**src/rtl/ram_dma_pkg.sv**
```systemverilog
// ram_dma shared types: FSM state and transfer mode encodings.
// Imported by the ram_dma block-transfer initiator.
package ram_dma_pkg;

  typedef enum logic [2:0] {
    ST_IDLE  = 3'd0,
    ST_REQ   = 3'd1,
    ST_READ  = 3'd2,
    ST_WRITE = 3'd3,
    ST_FILL  = 3'd4,
    ST_DONE  = 3'd5
  } dma_state_t;

  typedef enum logic {
    DMA_COPY = 1'b0,
    DMA_FILL = 1'b1
  } dma_mode_t;

endpackage

```
**src/rtl/ram_dma.sv**
```systemverilog
// Block copy/fill initiator for the on-chip ram port.
// Second bus master beside the Z80, arbitrated via bus_req/bus_ack.
module ram_dma
  import ram_dma_pkg::*;
#(
  parameter int ADDR_W = 16,
  parameter int DATA_W = 8,
  parameter int LEN_W  = ADDR_W + 1
) (
  input  logic              clk,
  input  logic              rst_n,
  input  logic              start,
  input  logic              mode,
  input  logic [ADDR_W-1:0] src_addr,
  input  logic [ADDR_W-1:0] dst_addr,
  input  logic [LEN_W-1:0]  len,
  input  logic [DATA_W-1:0] fill_val,
  output logic              busy,
  output logic              done,
  output logic              bus_req,
  input  logic              bus_ack,
  output logic              mem_ena,
  output logic              mem_rd,
  output logic              mem_wr,
  output logic [ADDR_W-1:0] mem_addr,
  output logic [DATA_W-1:0] mem_din,
  input  logic [DATA_W-1:0] mem_dout
);

  dma_state_t        state, state_d;
  dma_mode_t         mode_q;
  logic [ADDR_W-1:0] src_q, dst_q;
  logic [LEN_W-1:0]  rem_q;
  logic [DATA_W-1:0] fill_q;

  logic latch, step_src, step_dst, last;

  assign last = (rem_q == LEN_W'(1));

  always_comb begin
    state_d  = state;
    latch    = 1'b0;
    step_src = 1'b0;
    step_dst = 1'b0;
    unique case (state)
      ST_IDLE: begin
        if (start) begin
          if (len != '0) begin
            latch   = 1'b1;
            state_d = ST_REQ;
          end else begin
            state_d = ST_DONE;
          end
        end
      end
      ST_REQ: begin
        if (bus_ack)
          state_d = (mode_q == DMA_FILL) ? ST_FILL : ST_READ;
      end
      ST_READ: begin
        if (bus_ack) state_d = ST_WRITE;
      end
      ST_WRITE: begin
        // a lost grant may have clobbered dout: re-read same byte
        if (bus_ack) begin
          step_src = 1'b1;
          step_dst = 1'b1;
          state_d  = last ? ST_DONE : ST_READ;
        end else begin
          state_d = ST_READ;
        end
      end
      ST_FILL: begin
        if (bus_ack) begin
          step_dst = 1'b1;
          if (last) state_d = ST_DONE;
        end
      end
      ST_DONE: state_d = ST_IDLE;
      default: state_d = ST_IDLE;
    endcase
  end

  always_ff @(posedge clk or negedge rst_n) begin
    if (!rst_n) begin
      state  <= ST_IDLE;
      mode_q <= DMA_COPY;
      src_q  <= '0;
      dst_q  <= '0;
      rem_q  <= '0;
      fill_q <= '0;
    end else begin
      state <= state_d;
      if (latch) begin
        mode_q <= dma_mode_t'(mode);
        src_q  <= src_addr;
        dst_q  <= dst_addr;
        rem_q  <= len;
        fill_q <= fill_val;
      end else begin
        if (step_src) src_q <= src_q + ADDR_W'(1);
        if (step_dst) begin
          dst_q <= dst_q + ADDR_W'(1);
          rem_q <= rem_q - LEN_W'(1);
        end
      end
    end
  end

  logic st_rd, st_wr, st_fl;

  assign st_rd = (state == ST_READ);
  assign st_wr = (state == ST_WRITE);
  assign st_fl = (state == ST_FILL);

  assign busy    = (state != ST_IDLE);
  assign done    = (state == ST_DONE);
  assign bus_req = (state == ST_REQ) | st_rd | st_wr | st_fl;

  assign mem_ena = bus_ack & (st_rd | st_wr | st_fl);
  assign mem_rd  = bus_ack & st_rd;
  assign mem_wr  = bus_ack & (st_wr | st_fl);

  always_comb begin
    mem_addr = '0;
    mem_din  = '0;
    unique case (1'b1)
      st_rd: mem_addr = src_q;
      st_wr: begin
        mem_addr = dst_q;
        mem_din  = mem_dout;
      end
      st_fl: begin
        mem_addr = dst_q;
        mem_din  = fill_q;
      end
      default: ;
    endcase
  end

endmodule

```
**config.mk**
```make
export PLATFORM = asap7
export DESIGN_NAME = ram_dma
export DESIGN_NICKNAME = d
export VERILOG_FILES = /design/src/rtl/ram_dma_pkg.sv /design/src/rtl/ram_dma.sv
export SDC_FILE = /design/constraint.sdc
export NUM_CORES = 1
export LEC_CHECK = 0
export BUFFER_PORTS_ARGS = -buffer_cell BUFx4_ASAP7_75t_R
export CAP_MARGIN = 10
export CORE_UTILIZATION = 30
export CORNER = BC
export CTS_BUF_LIST = BUFx4_ASAP7_75t_R BUFx8_ASAP7_75t_R
export DETAILED_ROUTE_END_ITERATION = 6
export GPL_ROUTABILITY_DRIVEN = 0
export PLACE_DENSITY = 0.56
export SLEW_MARGIN = 20
export SYNTH_ARGS = -nofsm -noshare
export SYNTH_HDL_FRONTEND = slang
export SYNTH_SLANG_ARGS = --single-unit
```
**constraint.sdc**
```tcl
# times in ps, capacitances in fF
create_clock -name clk -period 380 [get_ports clk]
set_input_delay 57 -clock clk [delete_from_list [all_inputs] [get_ports clk]]
set_output_delay 57 -clock clk [all_outputs]
set_load 0.5 [all_outputs]
```
# --- Yosys cells after proc, flatten, opt, wreduce, memory -nomap -nowiden ---
# Index checks and enable logic that the tools add are counted.
word_totals:
  inputBits: 70
  regBits: 61
op_classes:
  mux: 24
  n_bitwise: 9
  reduce_logical: 7
  addsub: 3
  eq_ne: 11
op_table:
  columns: ["operator", "n"]
  rows:
  - ["$mux W16", 4]
  - ["$mux W17", 2]
  - ["$add A16 B1 Y16 const B", 2]
  - ["$pmux W16 S2", 1]
  - ["$mux W3", 9]
  - ["$eq A17 B1 Y1 const B", 1]
  - ["$reduce_bool A17 Y1", 1]
  - ["$sub A17 B1 Y17 const B", 1]
  - ["$pmux W8 S2", 1]
  - ["$pmux W3 S5", 1]
  - ["$ne A2 B2 Y1 const B", 5]
  - ["$eq A3 B2 Y1 const B", 2]
  - ["$eq A3 B3 Y1 const B", 2]
  - ["$mux W1", 6]
  - ["$or A1 B1 Y1", 6]
  - ["$reduce_and A5 Y1", 1]
  - ["$reduce_bool A2 Y1", 2]
  - ["$and A1 B1 Y1", 3]
  - ["$eq A3 B1 Y1 const B", 1]
  - ["$logic_not A3 Y1", 1]
  - ["$reduce_bool A3 Y1", 1]
  - ["$reduce_or A2 Y1", 1]

# --- Logic depth before layout (Yosys ltp) ---
depth:
  word_depth: 5
  ltp_mapped: 8
  ltp_nobuf: 6

# --- Worst setup path after synthesis ---
# No wires, ideal clock.
synth_path:
  path_kind: "input to output"
  start: "input port bus_ack"
  end: "output port mem_ena"
  path_stages: 7
  slack_ps: 131.3
  required_time_ps: 323.0
  arrival_time_ps: 191.7
  path_buffers: 2
  path_cell_list: "BUFx3 > INVx1 > OR4x2 > AND2x4 > INVx3 > BUFx4f > OR2x2"
synth_between:
  elab_chain_cells: 1
synth_lines:
  columns: ["item", "line", "rtl"]
  rows:
  - ["start, declared", "ram_dma.sv:21", "input logic bus_ack,"]
  - ["$and A1 B1 Y1", "ram_dma.sv:120", "assign mem_ena = bus_ack & (st_rd | st_wr | st_fl);"]
  - ["end, declared", "ram_dma.sv:22", "output logic mem_ena,"]
# No other way between the ends.

# --- Worst setup path in the final report ---
layout_path:
  start: "register state[1]"
  end: "output port mem_addr[7]"
layout_between:
  elab_chain_cells: 3
  elab_cells_between_ends: 5
  classes_between: "eq/ne (3); mux (1); reduce/logical (1)"
layout_lines:
  columns: ["item", "line", "rtl"]
  rows:
  - ["start, declared", "ram_dma.sv:30", "dma_state_t state, state_d;"]
  - ["start signal, assigned", "ram_dma.sv:93", "state <= state_d;"]
  - ["$eq A3 B2 Y1 / $eq A3 B3 Y1 (equally long branches)", "ram_dma.sv:113, ram_dma.sv:114", null]
  - ["$reduce_or A2 Y1 (no source line)", null, null]
  - ["$pmux W16 S2 *", "ram_dma.sv:127", "unique case (1'b1)"]
  - ["end, declared", "ram_dma.sv:25", "output logic [ADDR_W-1:0] mem_addr,"]
# Mark *: on every way between the ends. The rest lies on a longest branch, timed or not.

==> summary.md <==
| Metric | Value |
|---|---|
| Worst-path cell chain | NOR2x1 -> AND2x2 -> NOR2x1 -> OAI22x1 -> BUFx4 |
| Post-route clock skew | 2.90 ps |
| Mean Syn Cell Area | 0.133 sq um |
| Core Util, Final | 0.376 |
| Area delta synth->final | 23.8% |
| Wire per inst | 2.38 um |
| Critical Path Most Common Cell | NOR2x1 |
| Slew @ Worst Pin | 161 ps |
| Post_cts resized | 0 |
| Rows | 53 |
| Share of the synthesized area in the top cell type | 0.369 |
| Fin crit share | 0.959 |
| Netlist cell types | 39 |
| Num ports | 100 |
| Max-cap violations | 0 |
| Fin area | 77.6 sq um |
| Hpwl dp | 1260 um |
| Congestion Overflow GR | 0 |
| Vias in the first global route | 4950 |
| I/O Buffers | 99 |
| CTS H-tree lvls | 3 |
| CTS tree | done |
| Initial Util | 0.304 |
| Drt total wl | 1720 um |
| Crit path time final | 364 ps |
| Initial DRC count | 105 |
| Post-synth top cells | AO21x1, DFFASRHQNx1, INVx1 |
| Share of post-route cells with drive strength above 1 | 0.352 |
| Fin. Hold Viols | 0 |
| Placeable Area | 206 sq um |
| DP Area | 76.1 sq um |
| Startpoint types | flip-flop |
| Routed length on M3 | 828 um |
| Antenna cells | 0 |
| Gr usage total | 0.0769 |
| # setup viols final | 0 |
| Num Clock Sinks | 61 |
| Post-synthesis register bit count | 61 |
| Setup WS post-layout | 15.8 ps |
| Post-Syn Area | 62.7 sq um |
| TritonRoute pass-1 iters | 4 |
| Post-CTS setup buffer count | 0 |
| Post-layout nets | 681 |
| Global-route wire length before repair | 2590 um |
| Headroom to the max-slew limit | 0.498 |
| Routed Antenna Nets | 0 |
| PD cells | 20200 mW/mm^2 |
| Critical path class | flip-flop to primary output |
| Vias per cell | 7.39 |
| Worst setup EP type | primary output |
| Die area | 271 sq um |
| Ranking of synthesized cells by area | DFFASRHQNx1, AO21x1, AO32x1, AND2x2, OAI22x1 |
| Vias | 5336 |
| R2R cell count | 6 |
| M2 WL | 667 um |
| Hold_buf cts | 0 |
| Later-pin clock latency in the skew report | 47 ps |
| Critical Path RT | 323 ps |
| Crit path max fanout | 16 |
| Max clock buf depth | 2 |
| Slew Viols, Final | 0 |
| Synth warnings | 1 |
| Root buffer cell | BUFx4 |
| Wire length on M4 | 132 um |
| CTS buffer count | 9 |
| Cell count after synthesis | 470 |
| Synth area leader | DFFASRHQNx1 |
| Worst path slowest cell | DFFASRHQNx1 |
| Status | complete, no violations |
| Setup TNS | 0 ps |
| Worst path arrival time | 307 ps |
| FFs w/ async S/R, synth | 1.00 |
| Register area share after synthesis | 0.369 |
| Fill cells | 1035 |
| # DRC | 0 |
| Cell with the most instances after synthesis | AO21x1 |
| Worst slack at placement | 69.5 ps |
| Leakage | 40.3 nW |
| Largest net degree at the start of global routing | 62 |
| Die height | 16.5 um |
| Max VDD drop | 0.00395 V |
| Post-synth top flop | DFFASRHQNx1 |
| Clk pin slew, worst setup/hold paths | 17 ps |
| Placed Cells | 706 |
| Non-filler cells, final | 722 |
| Fmax | 2.75 GHz |
| RSZ-0062 raised after global routing | no |
| HP Class | input port to async pin |
| Die width | 16.5 um |
| Peak per-stage delay on the critical path | 67 ps |
## cell type report
class / instances / area (sq um) / share of cell area
multi-input cells: 314 / 33.8 / 0.436
flip-flops and latches: 61 / 23.1 / 0.298
repair buffers: 106 / 10.8 / 0.139
well taps: 106 / 3.09 / 0.0398
tie cells: 61 / 2.67 / 0.0344
inverters: 58 / 2.58 / 0.0333
clock buffers: 10 / 1.09 / 0.0141
clock inverters: 6 / 0.452 / 0.00582
## path summary, 6_finish.rpt
kind                                       start                    end  slack, ps
min reg2reg                fill_q[1]$_DFFE_PN0P_  fill_q[1]$_DFFE_PN0P_         48
max in group asynchronous                  rst_n   src_q[6]$_DFFE_PN0P_        317
min in group clk                     src_addr[0]   src_q[0]$_DFFE_PN0P_         27
max                         state[1]$_DFFE_PN0P_            mem_addr[7]         16
max reg2reg                 state[2]$_DFFE_PN0P_   src_q[5]$_DFFE_PN0P_         98
min                                        rst_n  rem_q[11]$_DFFE_PN0P_         26
## power breakdown
part           total, mW  leakage [nW]  switching [mW]  internal (mW)
logic              0.864          32.3           0.379          0.485
registers          0.527          6.87           0.152          0.375
clock network      0.177          1.15           0.101         0.0760
## routing by layer
| metal | share of wire | up-vias | track usage |
|---|---|---|---|
| M1 | - | 1949 | - |
| M2 | 0.39 | 2971 | 0.173 |
| M3 | 0.48 | 333 | 0.152 |
| M4 | 0.077 | 83 | 0.0197 |
| M5 | 0.053 | 0 | 0.0330 |
| M6 | 0 | 0 | 0 |
| M7 | 0 | - | 0 |
## worst max-delay path: cells and delay by family, from the launching register on
kind,cells,cell delay (ps)
AND/OR/NAND/NOR,3,146
flip-flops,1,67
buffers and inverters,1,25
AO/OA/AOI/OAI,1,17
## layout by cell type, fill, tap and decap left out, drive strengths merged
cell       netlist  routed
BUF             36     116
AO21            68      68
INV             58      64
DFFASRHQN       61      61
TIEHI            1      61
AND2            34      34
AO32            26      26
OA211           20      20
OR4             18      18
OAI22           17      17
NOR2            15      15
AND3            12      12
AND4            12      12
OR2             10      10
OR3             10      10
XNOR2            9       9
NAND2            7       7
OAI21            7       7
OA21             7       7
AO221            6       6
AOI21            5       5
AND5             5       5
AO222            5       5
XOR2             5       5
OR5              4       4
AOI22            3       3
AOI211           3       3
AO22             2       2
AOI221           1       1
OA31             1       1
AO31             1       1
NAND3            1       1
## logic make-up after synthesis
kind of cell,synth area share
buffers and inverters,0.0905
AND/OR/NAND/NOR,0.192
other,0.000698
XOR/XNOR,0.0358
flip-flops,0.369
AO/OA/AOI/OAI,0.312
## registers in the layout (all words and copies together), names as in the netlist
signal and count:
fill_q 8, mode_q 1, dst_q 16, rem_q 17
state 3, src_q 16
## through the flow
| stage | hold slack (ps) | total power, mW |
|---|---|---|
| after global placement | 47.7 | 1.38 |
| after detailed placement | 47.2 | 1.39 |
| after CTS | 25.1 | 1.57 |
| final | 26.0 | 1.57 |
| after floorplan | 40.1 | 1.19 |
| after global routing | 24.0 | 1.62 |
Power figures use the tool's default switching activity.
